**src/rtl/onehot_mux_pipe.sv**
```systemverilog
`default_nettype none
// ============================================================================
// Module   : onehot_mux_pipe
// Purpose  : N-way one-hot AND-OR selector with a registered valid/ready
//            output stage and illegal-select detection/counting.
// Revision : 1.0 - initial release
// ============================================================================
module onehot_mux_pipe #(
    parameter int WIDTH     = 32,
    parameter int N         = 4,
    parameter int STRICT    = 0,
    parameter int ERR_CNT_W = 8
) (
    input  logic                 clk,
    input  logic                 rst,
    input  logic                 in_valid,
    output logic                 in_ready,
    input  logic [N*WIDTH-1:0]   in_data,
    input  logic [N-1:0]         sel,
    output logic                 out_valid,
    input  logic                 out_ready,
    output logic [WIDTH-1:0]     out_data,
    output logic                 out_sel_err,
    output logic                 err_sticky,
    output logic [ERR_CNT_W-1:0] err_count,
    input  logic                 err_clr
);

    localparam logic [0:0] S_EMPTY = 1'b0;
    localparam logic [0:0] S_FULL  = 1'b1;

    localparam logic [N-1:0]         c_sel_one = N'(1);
    localparam logic [ERR_CNT_W-1:0] c_cnt_one = ERR_CNT_W'(1);
    localparam logic [ERR_CNT_W-1:0] c_cnt_max = '1;

    logic [0:0]           r_state;
    logic [0:0]           w_state_nxt;
    logic [WIDTH-1:0]     r_data;
    logic                 r_sel_err;
    logic                 r_sticky;
    logic [ERR_CNT_W-1:0] r_count;

    logic [WIDTH-1:0]     w_sel_data;
    logic [WIDTH-1:0]     w_store_data;
    logic                 w_legal;
    logic                 w_accept;
    logic                 w_drain;
    logic                 w_err_evt;

    // AND-OR reduction: zero-hot gives 0, multi-hot gives the OR of picks.
    always_comb begin
        w_sel_data = '0;
        for (int k = 0; k < N; k++) begin
            w_sel_data = w_sel_data | ({WIDTH{sel[k]}} & in_data[k*WIDTH +: WIDTH]);
        end
    end

    // Exactly one bit set: nonzero and clearing the lowest set bit leaves 0.
    assign w_legal = (sel != '0) && ((sel & (sel - c_sel_one)) == '0);

    generate
        if (STRICT != 0) begin : g_strict_on
            assign w_store_data = w_legal ? w_sel_data : '0;
        end else begin : g_strict_off
            assign w_store_data = w_sel_data;
        end
    endgenerate

    assign in_ready  = !out_valid || out_ready;
    assign w_accept  = in_valid && in_ready;
    assign w_drain   = out_valid && out_ready;
    assign w_err_evt = w_accept && !w_legal;

    always_ff @(posedge clk or posedge rst) begin
        if (rst) begin
            r_state <= S_EMPTY;
        end else begin
            r_state <= w_state_nxt;
        end
    end

    always_comb begin
        w_state_nxt = r_state;
        case (r_state)
            S_EMPTY: if (w_accept) w_state_nxt = S_FULL;
            S_FULL:  if (w_drain && !w_accept) w_state_nxt = S_EMPTY;
            default: w_state_nxt = S_EMPTY;
        endcase
    end

    always_comb begin
        out_valid = (r_state == S_FULL);
    end

    always_ff @(posedge clk or posedge rst) begin
        if (rst) begin
            r_data    <= '0;
            r_sel_err <= 1'b0;
        end else if (w_accept) begin
            r_data    <= w_store_data;
            r_sel_err <= !w_legal;
        end
    end

    // A clear coinciding with an illegal accept still records that event.
    always_ff @(posedge clk or posedge rst) begin
        if (rst) begin
            r_sticky <= 1'b0;
            r_count  <= '0;
        end else if (err_clr) begin
            r_sticky <= w_err_evt;
            r_count  <= w_err_evt ? c_cnt_one : '0;
        end else if (w_err_evt) begin
            r_sticky <= 1'b1;
            if (r_count != c_cnt_max) begin
                r_count <= r_count + c_cnt_one;
            end
        end
    end

    assign out_data    = r_data;
    assign out_sel_err = r_sel_err;
    assign err_sticky  = r_sticky;
    assign err_count   = r_count;

endmodule
`default_nettype wire

```
**config.mk**
```make
export PLATFORM = ihp-sg13g2
export DESIGN_NAME = onehot_mux_pipe
export DESIGN_NICKNAME = d
export VERILOG_FILES = /design/src/rtl/onehot_mux_pipe.sv
export SDC_FILE = /design/constraint.sdc
export NUM_CORES = 1
export LEC_CHECK = 0
export BUFFER_PORTS_ARGS = -buffer_cell sg13g2_buf_2
export CORE_MARGIN = 17
export CORE_UTILIZATION = 40
export CTS_CLUSTER_DIAMETER = 150
export DETAILED_ROUTE_END_ITERATION = 7
export HOLD_SLACK_MARGIN = 0.15
export PLACE_DENSITY = 0.76
export SLEW_MARGIN = 15
export SYNTH_ARGS = -nofsm -noshare
export SYNTH_HDL_FRONTEND = slang
export SYNTH_SLANG_ARGS = --single-unit
```
**constraint.sdc**
```tcl
create_clock -name clk -period 2.6 [get_ports clk]
set_clock_uncertainty 0.05 [all_clocks]
set_input_delay 0.52 -clock clk [delete_from_list [all_inputs] [get_ports clk]]
set_output_delay 0.52 -clock clk [all_outputs]
set_load 0.1 [all_outputs]
```
==> metrics.md, run 1 <==
| Metric | Value |
|---|---|
| Startpoint types | primary input |
| CTS Buffer Depth | 2 |
| Tap Cells | 0 |
| Post-synth net total | around 380 |
| Max-cap violations | 0 |
| Max Slew Vio Count | 0 |
| Routed wire length | around 13000 µm |
| CTS resizes | 0 |
| Yosys Warn Count | 1 |
| Largest net degree at the start of global routing | 9 |
| Fin crit period | between 1.5 and 2 ns |
| Placed wire-length estimate | around 11000 µm |
| Status | finished clean |
| Slowest cell on crit path | nor4_2 |
| Crit. End Element | register |
| Initial antenna violation count | 0 |
| Post-CTS Setup Bufs | 0 |
| Dominant cell type by count on the critical path | buf_1 |
| Total gr overflow | 0 |
| Top cells by count, synth | 64 x a22oi_1, 43 x dfrbpq_1, 35 x a21oi_1 |
| Vias in the first global route | around 2800 |
| Register area share after synthesis | 49.8% |
| Crit path cell chain | buf_2 -> buf_1 -> xnor2_1 -> nor3_1 -> nor4_2 -> buf_1 -> and2_1 -> mux2_1 |
| Hold WC Path Type | reg -> reg |
| Residual DRC | 0 |
| Gpl congestion | between 0.6 and 0.7 |
| DRT antenna net count | 0 |
| Initial DRC count | between 200 and 250 |
| Chip height | ~140 µm |
| Area of the mapped netlist | ~4200 µm² |
| Leak | around 0.28 µW |
| Peak supply drop | 0.00256 V |
| Max-fanout violation count | 0 |
| CP Data Arrival Time | approximately 1.7 ns |
| CP max stage delay | ~0.22 ns |
| Hold path startpoint | err_count[2]$_DFFE_PP0P_ |
| I/O pin count | around 180 |
| Drt wl/cell | between 20 and 30 µm |
| FP Rows | 26 |
| Buf/Inv on CP | 3 |
| Yosys top cell area share | between 40% and 50% |
| Final Worst Setup Slack | around 0.97 ns |
| DRT Pass-1 Iters | 4 |
| Setup Crit Path Kind | in -> reg |
| FILL cells | approximately 560 |
| Most common cell in the netlist | a22oi_1 |
| Fin nets | between 500 and 600 |
| Crit Path Max Fanout | 8 |
| Core Box Area | 10000 µm² |
| H-tree depth | 3 |
| Period utilization | 62.8% |
| Syn-to-layout area delta | 43.6% |
| Worst reg2reg path startpoint | out_valid$_DFF_PP0_ |
| CTS Buf Count | 9 |
| First-pass GRT wire length | approximately 20000 µm |
| Starting Density | 42.1% |
| Clock transition at the registers of the reported paths | roughly 0.040 ns |
| CTS Hold Buffers Added | 0 |
| Share of layout cells above drive strength 1 | a little over two fifths |
| Setup TNS | 0 ns |
| Leading area contributor after synthesis | dfrbpq_1 |
| Post-synthesis cell type count | 27 |
| CTS tree | done |
| Via count | around 2700 |
| Diodes inserted | 0 |
| Worst EP required | around 2.7 ns |
| Worst slack at placement | approximately 0.73 ns |
| Clock Tree Root | buf_4 |
| Die X | roughly 140 µm |
| Die area | around 19000 µm² |
| Worst-Margin Slew | 0.258 ns |
| Number of vias per cell | a little over 6 |
| Syn_area_per_cell | 17.3 µm² |
| Relative slew margins | roughly nine tenths |
| Worst-skew pair later-pin latency | between 0.2 and 0.25 ns |
| Ys flop type | dfrbpq_1 |
| Synthesized flop and latch total | 43 |
| Setup crit start | sel[1] |
| Power per cell area | just over 300 nW/µm² |
| Total clock sinks | 43 |
| CP top delay family | buffers and inverters |
| Final setup fails | 0 |
| Tot GR Track Use | a little under a tenth |
| PortBufs | 180 |
| Final Hold Fails | 0 |
| Highest Clock Rate | between 0.6 and 0.7 GHz |
| Largest cells by area after synthesis | dfrbpq_1 50%, a22oi_1 16%, a21o_1 9.9%, a21oi_1 7.5%, buf_1 3.4% |
| RSZ-0062 raised after global routing | false |
| Cell count after synthesis | 245 |
## layout by cell type (no fill, tap or decap), types with 4 or more instances in the layout
cell type,n
buf_2,182
dfrbpq_1,43
buf_1,36
inv_1,10
a22oi_1,64
mux2_1,4
a21oi_1,35
buf_4,9
a21o_1,33
nor2b_1,5
and2_1,4
## power by group
part / internal [µW] / total (µW) / switching (µW)
clock: 133 / 282 / 148
combinational: 160 / 574 / 414
sequential: 984 / 1010 / 26.7
total: 1280 / 1870 / 590
## per-stage QoR
stage	util (%)	total power (µW)	std cells	area (µm²)	hold slack, ns
3_5_place_dp	58.9	1600	438	5920	0.251
4_1_cts	60.5	1880	452	6080	0.263
3_3_place_gp	58.9	1590	438	5920	0.243
2_1_floorplan	-	1420	245	4230	0.502
5_1_grt	60.5	1940	452	6080	0.274
6_report	60.5	1870	452	6080	0.262
## routing by layer
layer / share of wire [%] / wire length, µm / vias to the layer above / GRT usage [%]
Metal1: - / - / 1386 / -
Metal2: 50 / 6680 / 1262 / 22.9
Metal3: 47 / 6240 / 82 / 15.5
Metal4: 3.4 / 457 / 0 / 0
Metal5: 0 / 0 / - / 0
## worst min-delay path: cells and delay by family (launching register included)
family / cells / cell delay (ns)
DFF: 1 / 0.19
AOI/OAI and AO/OA: 1 / 0.05
and+or+nand+nor: 1 / 0.04
## registers in the layout (all words and copies together) (netlist names)
name / flops
out_data: 32
out_sel_err: 1
out_valid: 1
err_sticky: 1
err_count: 8
## logic make-up (layout without fill, tap and decap cells)
kind of cell / after synthesis / after routing / share of synthesized area, %
compound gates: 133 / 133 / 34.2
flops: 43 / 43 / 49.8
simple gates: 34 / 34 / 8.02
buf+inv: 30 / 237 / 5.96
mux: 4 / 4 / 1.72
xor+xnor: 1 / 1 / 0.343
## worst paths after layout
check / endpoint / slack [ns] / cells after the start
setup reg to reg: out_data[18]$_DFFE_PP0P_ / 1.20 / 8
max in group asynchronous: out_data[3]$_DFFE_PP0P_ / 1.35 / 5
min in group asynchronous: err_count[4]$_DFFE_PP0P_ / 0.59 / 2
setup / recovery: err_count[4]$_DFFE_PP0P_ / 0.97 / 8
hold reg to reg: err_count[2]$_DFFE_PP0P_ / 0.26 / 2
hold / removal: err_count[2]$_DFFE_PP0P_ / 0.26 / 2
## layout make-up
cell class	count	area, µm²	share of cell area [%]
flip-flops and latches	43	2110	34.7
repair buffers	218	1910	31.5
multi-input cells	172	1870	30.8
clock buffers	9	131	2.15
clock inverters	5	27.2	0.448
inverters	5	27.2	0.448
No activity file was read; power rests on OpenSTA's default activity.
==> run 2, diff against run 1 <==
--- a/config.mk
+++ b/config.mk
@@ -7,11 +7,11 @@
 export LEC_CHECK = 0
 export BUFFER_PORTS_ARGS = -buffer_cell sg13g2_buf_2
 export CORE_MARGIN = 17
-export CORE_UTILIZATION = 40
+export CORE_UTILIZATION = 39
 export CTS_CLUSTER_DIAMETER = 150
 export DETAILED_ROUTE_END_ITERATION = 7
 export HOLD_SLACK_MARGIN = 0.15
-export PLACE_DENSITY = 0.76
+export PLACE_DENSITY = 0.77
 export SLEW_MARGIN = 15
 export SYNTH_ARGS = -nofsm -noshare
 export SYNTH_HDL_FRONTEND = slang
==> constraint.sdc (replaced) <==
create_clock -name clk -period 1.3 [get_ports clk]
set_clock_uncertainty 0.05 [all_clocks]
set_input_delay 0.26 -clock clk [delete_from_list [all_inputs] [get_ports clk]]
set_output_delay 0.26 -clock clk [all_outputs]
set_load 0.1 [all_outputs]
==> run 2 against run 1 <==
  * Highest routed layer unchanged
  * First-iteration DRC count fell by 42%
  * Critical endpoint is now err_count[0]$_DFFE_PP0P_
  * Non-clock buffer count rose by 10
  * Hold slack worse by 0.062 ns
  * Sequential share of layout area shrank 0.78 points
  * Global-route usage shrank 0.35 points
==> metrics.md, run 2 (same netlist as run 1, synthesis figures left out) <==
| Metric | Value |
|---|---|
| Status | finished clean (unchanged) |
| Final setup fails | 0 (unchanged) |
| CP top delay family | buffers and inverters (unchanged) |
| I/O pin count | 181 (unchanged) |
| Register area | 2110 µm² (about the same) |
| PortBufs | 180 (unchanged) |
| WL Metal2 | 7200 µm (was 6680 µm) |
| CTS Buffer Depth | 2 (unchanged) |
| Syn-to-layout area delta | 47.4% (was 43.6%) |
| Final Hold Fails | 0 (unchanged) |
| Total clock sinks | 43 (unchanged) |
| Tap Cells | 0 (unchanged) |
| Top sig layer | Metal4 (unchanged) |
| DRT Pass-1 Iters | 4 (unchanged) |
| Post-DP Area | 6050 µm² (was 5920 µm²) |
| RSZ-0062 raised after global routing | false (unchanged) |
| Final cell count without fillers | 462 (was 452) |
| Die X | 138 µm (was 137 µm) |
| CP Data Arrival Time | 1.28 ns (was 1.69 ns) |
| H-tree depth | 3 (unchanged) |
| Gpl congestion | 0.595 (was 0.623) |
| Starting Density | 40.0% (was 42.1%) |
| CTS tree | done (unchanged) |
| Slowest cell on crit path | dlygate4sd3_1 (was nor4_2) |
| Core Box Area | 10600 µm² (was 10000 µm²) |
| Largest net degree at the start of global routing | 9 (unchanged) |
| Initial antenna violation count | 0 (unchanged) |
| Worst EP required | 1.36 ns (was 2.66 ns) |
| Die area | 19100 µm² (was 18700 µm²) |
| DRT antenna net count | 0 (unchanged) |
| Final Cell Area | 6240 µm² (was 6080 µm²) |
| Clock Tree Root | buf_4 (unchanged) |
| Max-fanout violation count | 0 (unchanged) |
| Chip height | 138 µm (was 137 µm) |
| Hold WC Path Type | in -> reg (was reg -> reg) |
| Crit. End Element | register (unchanged) |
| Diodes inserted | 0 (unchanged) |
| First-pass GRT wire length | 19200 µm (was 19700 µm) |
| Period utilization | 94.1% |
| Worst-skew pair later-pin latency | 0.23 ns (was 0.22 ns) |
| Total gr overflow | 0 (unchanged) |
| FILL cells | 616 (was 561) |
| Highest Clock Rate | slightly above 0.8 GHz |
| Metal3 routed WL | 5630 µm (was 6240 µm) |
| Number of vias per cell | 5.87 (was 6.04) |
| Max-cap violations | 0 (unchanged) |
| Worst-Margin Slew | 0.229 ns (was 0.258 ns) |
| Buf/Inv on CP | 4 (was 3) |
| Cell count after placement | 446 (was 438) |
| Clock transition at the registers of the reported paths | 0.05 ns (was 0.04 ns) |
| Wire length on Metal4 | 364 µm (was 457 µm) |
| CTS Buf Count | 9 (unchanged) |
| Max Slew Vio Count | 0 (unchanged) |
| Placed wire-length estimate | 11200 µm (was 11500 µm) |
| Share of layout cells above drive strength 1 | 45.5% (was 43.4%) |
| CP max stage delay | 0.34 ns (was 0.22 ns) |
| Most frequent cells in the layout | 187 x buf_2, 64 x a22oi_1, 39 x dfrbpq_1 (was 182 x buf_2, 64 x a22oi_1, 43 x dfrbpq_1) |
| Initial DRC count | 133 (was 231) |
| Power per cell area | 602 nW/µm² (was 307 nW/µm²) |
| Peak supply drop | 0.00689 V (was 0.00256 V) |
| Drt wl/cell | 28.6 µm (was 29.6 µm) |
| Multi-input logic area | 1870 µm² (unchanged) |
| Vias in the first global route | 2781 (was 2802) |
| Fin nets | 596 (was 586) |
| Routed wire length | 13200 µm (was 13400 µm) |
| Tot GR Track Use | 9.05% (was 9.40%) |
| FP Rows | 27 (was 26) |
| Residual DRC | 0 (unchanged) |
| Commonest non-fill, non-tap cell in the layout | buf_2 (unchanged) |
| Startpoint types | primary input (unchanged) |
| Leak | 0.304 µW (was 0.282 µW) |
| Fin crit period | 1.22 ns |
| Setup Crit Path Kind | in -> reg (unchanged) |
| Crit Path Max Fanout | 8 (unchanged) |
| Via count | 2711 (was 2730) |
| Crit path cell chain | dlygate4sd3_1 -> buf_2 -> nand2_2 -> nor4_2 -> buf_8 -> buf_1 -> nand2_1 -> mux2_1 (was buf_2 -> buf_1 -> xnor2_1 -> nor3_1 -> nor4_2 -> buf_1 -> and2_1 -> mux2_1) |
| Max reg flops | 32 (unchanged) |
| Setup TNS | 0 ns (unchanged) |
| Relative slew margins | 90.9% (was 89.7%) |
-- run 2: cell types whose count changed in the layout (fill, tap and decap cells not counted) --
cell           change
buf_1              -2
buf_2              +5
buf_4              +3
buf_8              +2
dfrbpq_1           -4
dfrbpq_2           +4
dlygate4sd3_1      +2
-- run 2: layout make-up --
class | instances | share of cell area [%]
multi-input combinational | 172 | 30.0
timing repair buffer | 228 | 33.1
clock inverter | 5 | 0.436
clock buffer | 9 | 2.09
sequential | 43 | 33.9
inverter | 5 | 0.436
-- run 2: routing by layer --
layer | vias to the layer above | GRT usage, %
Metal1 | 1404 | -
Metal2 | 1236 | 24.0
Metal3 | 71 | 13.6
Metal4 | 0 | 0
Metal5 | - | 0
-- run 2: what timing repair did --
item,CTS,global route
hold buffers,2,0
setup buffers,0,0
gates resized for setup,0,0
hold endpoints to repair,3,0
-- run 2: worst paths after layout --
check | from | end | slack [ns] | depth (start not counted)
setup / recovery | in_valid | err_count[0]$_DFFE_PP0P_ | 0.08 | 8
hold / removal | out_ready | out_valid$_DFF_PP0_ | 0.20 | 3
setup reg to reg | err_count[1]$_DFFE_PP0P_ | err_count[4]$_DFFE_PP0P_ | 0.16 | 5
hold reg to reg | err_sticky$_DFFE_PP0P_ | err_sticky$_DFFE_PP0P_ | 0.26 | 2
max in group asynchronous | rst | out_data[1]$_DFFE_PP0P_ | 0.57 | 4
min in group asynchronous | rst | err_count[7]$_DFFE_PP0P_ | 0.32 | 2
-- run 2: where the power goes --
group,switching (µW),internal [µW],total [µW]
logic,830,339,1170
registers,54.8,1970,2020
clock network,299,266,565
total,1180,2570,3760
-- run 2: worst reg2reg max path, stage delays in order (launching register included) --
cell      delay, ns
dfrbpq_2       0.21
and3_2         0.16
and2_1         0.15
nor2b_1        0.17
and2_1         0.13
mux2_1         0.16
-- run 2: metrics by stage --
step                setup slack, ns  utilization [%]  power, µW  hold WS [ns]
detailed placement           0.0197             57.2       3210         0.243
CTS                          0.0811             59.0       3770         0.193
finish                       0.0762             59.0       3760         0.201
global placement             0.0654             57.2       3200         0.239
global route                 0.0219             59.0       3880         0.190
floorplan                   -0.0401                -       2840         0.307
==> run 3, diff against run 2 <==
--- a/config.mk
+++ b/config.mk
@@ -11,6 +11,7 @@
 export CTS_CLUSTER_DIAMETER = 150
 export DETAILED_ROUTE_END_ITERATION = 7
 export HOLD_SLACK_MARGIN = 0.15
+export MAX_ROUTING_LAYER = Metal4
 export PLACE_DENSITY = 0.77
 export SLEW_MARGIN = 15
 export SYNTH_ARGS = -nofsm -noshare
==> run 3 against run 2 <==
  * Sequential power barely moved
  * Total power fell by 0.21%
  * Flip-flop and latch count did not move
  * Register-to-register slack barely moved
  * Die area did not move
  * Largest cell class unchanged
==> metrics.md, run 3 (same netlist as run 1, synthesis figures left out) <==
| Metric | Value |
|---|---|
| Setup TNS | 0 ns (unchanged) |
| DRT antenna net count | 0 (unchanged) |
| Worst-skew pair later-pin latency | 0.22 ns (was 0.23 ns) |
| Status | finished clean (unchanged) |
| Slowest cell on crit path | dlygate4sd3_1 (unchanged) |
| Gpl congestion | 0.749 (was 0.595) |
| CP Data Arrival Time | 1.28 ns (about the same) |
| Max Slew Vio Count | 0 (unchanged) |
| Max-fanout violation count | 0 (unchanged) |
| Comb pwr share | 31.1% (about the same) |
| First-pass GRT wire length | 19200 µm (about the same) |
| Tap Cells | 0 (unchanged) |
| WL Metal2 | 7240 µm (was 7200 µm) |
| Worst slack at placement | 0.0197 ns (unchanged) |
| Number of vias per cell | 5.78 (was 5.87) |
| Metal3 routed WL | 5660 µm (was 5630 µm) |
| Vias in the first global route | 2814 (was 2781) |
| Final Cell Area | 6240 µm² (unchanged) |
| Syn-to-layout area delta | 47.4% (unchanged) |
| Residual DRC | 0 (unchanged) |
| Switching part of the total | 31.3% (was 31.5%) |
| Max-cap violations | 0 (unchanged) |
| Via count | 2671 (was 2711) |
| Register share of total power | 54.0% (was 53.9%) |
| H-tree depth | 3 (unchanged) |
| Hold WC Path Type | in -> reg (unchanged) |
| Total clock sinks | 43 (unchanged) |
| Starting Density | 40.0% (unchanged) |
| CP top delay family | buffers and inverters (unchanged) |
| CTS Buf Count | 9 (unchanged) |
| Diodes inserted | 0 (unchanged) |
| Total power draw | 3750 µW (was 3760 µW) |
| Period utilization | 93.9% (was 94.1%) |
| CTS Buffer Depth | 2 (unchanged) |
| RSZ-0062 raised after global routing | false (unchanged) |
| Wire length on Metal4 | 295 µm (was 364 µm) |
| Peak supply drop | 0.00689 V (about the same) |
| Total gr overflow | 0 (unchanged) |
| Final Hold Fails | 0 (unchanged) |
| Tot GR Track Use | 12.6% (was 9.05%) |
| Clock Tree Root | buf_4 (unchanged) |
| Commonest non-fill, non-tap cell in the layout | buf_2 (unchanged) |
| CTS tree | done (unchanged) |
| Share of layout cells above drive strength 1 | 45.5% (unchanged) |
| Final Worst Setup Slack | 0.0790 ns (was 0.0762 ns) |
| DRT Pass-1 Iters | 4 (unchanged) |
| Die X | 138 µm (unchanged) |
| Buf/Inv on CP | 4 (unchanged) |
| Post-DP Area | 6050 µm² (unchanged) |
| Fin crit period | 1.22 ns (about the same) |
| I/O pin count | 181 (unchanged) |
| Initial DRC count | 147 (was 133) |
| Routed wire length | 13200 µm (about the same) |
| Drt wl/cell | 28.6 µm (about the same) |
| Final core occ | 59.0% (unchanged) |
| Placed wire-length estimate | 11200 µm (unchanged) |
| Crit Path Max Fanout | 8 (unchanged) |
| Die area | 19100 µm² (unchanged) |
| Startpoint types | primary input (unchanged) |
| Chip height | 138 µm (unchanged) |
| Leak | 0.304 µW (unchanged) |
| Highest Clock Rate | 0.819 GHz (was 0.817 GHz) |
| Max reg flops | 32 (unchanged) |
| Largest net degree at the start of global routing | 9 (unchanged) |
| Post-CTS Setup Bufs | 0 (unchanged) |
| Internal | 2570 µW (about the same) |
| Initial antenna violation count | 0 (unchanged) |
| Setup Crit Path Kind | in -> reg (unchanged) |
| Switch Pwr | 1180 µW (about the same) |
| Power per cell area | 601 nW/µm² (was 602 nW/µm²) |
| Crit. End Element | register (unchanged) |
| FP Rows | 27 (unchanged) |
| Fin nets | 596 (unchanged) |
| Worst-Margin Slew | 0.227 ns (was 0.229 ns) |
| Crit path cell chain | dlygate4sd3_1 -> buf_2 -> nand2_2 -> nor4_2 -> buf_8 -> buf_1 -> nand2_1 -> mux2_1 (unchanged) |
| Worst EP required | 1.36 ns (about the same) |
| Final setup fails | 0 (unchanged) |
| Clk pwr share | 14.9% (was 15.0%) |
| CP max stage delay | 0.34 ns (about the same) |
| Clock transition at the registers of the reported paths | 0.05 ns (about the same) |
| Most frequent cells in the layout | 187 x buf_2, 64 x a22oi_1, 39 x dfrbpq_1 (unchanged) |
| Core Box Area | 10600 µm² (unchanged) |
| PortBufs | 180 (unchanged) |
| Relative slew margins | 90.9% (about the same) |
-- run 3: layout make-up --
type | instances | area, µm²
fillers | 616 | 4340
flip-flops and latches | 43 | 2110
repair buffers | 228 | 2070
multi-input cells | 172 | 1870
clock buffers | 9 | 131
clock inverters | 5 | 27.2
inverters | 5 | 27.2
-- run 3: routing by layer --
metal | share of wire, % | vias to the layer above | global-route usage, %
Metal5 | 0 | - | -
Metal4 | 2.2 | 0 | 0
Metal3 | 43 | 46 | 13.6
Metal2 | 55 | 1221 | 24.0
Metal1 | - | 1404 | -
-- run 3: path summary, 6_finish.rpt --
path	cells after the start	from	to	slack (ns)
worst max-delay path	8	in_valid	err_count[0]$_DFFE_PP0P_	0.08
worst min-delay path	3	out_ready	out_valid$_DFF_PP0_	0.20
worst max register to register	5	err_count[1]$_DFFE_PP0P_	err_count[4]$_DFFE_PP0P_	0.16
worst min register to register	2	err_sticky$_DFFE_PP0P_	err_sticky$_DFFE_PP0P_	0.25
max in group asynchronous	4	rst	out_data[1]$_DFFE_PP0P_	0.58
min in group asynchronous	2	rst	err_count[7]$_DFFE_PP0P_	0.32
-- run 3: per-stage QoR --
stage               instances  hold WS (ns)
finish                    462         0.203
global route              462         0.190
CTS                       462         0.193
detailed placement        446         0.243
global placement          446         0.239
floorplan                 245         0.307
-- run 3: power groups by stage --
stage | Sequential [µW] | Clock [µW] | Combinational (µW)
5_1_grt | 2040 | 616 | 1220
3_3_place_gp | 2040 | 0 | 1150
4_1_cts | 2030 | 573 | 1170
2_1_floorplan | 2610 | 0 | 234
3_5_place_dp | 2050 | 0 | 1170
6_report | 2020 | 560 | 1170
-- run 3: worst reg2reg max path, stage by stage (launching register included) --
cell	delay, ns
dfrbpq_2	0.21
and3_2	0.16
and2_1	0.15
nor2b_1	0.17
and2_1	0.13
mux2_1	0.16
-- run 3: what timing repair did --
action / CTS / global route
endpoints found under the hold margin: 3 / 0
hold buffers: 2 / 0
gates resized for setup: 0 / 0
endpoints found under the setup margin: 0 / 0
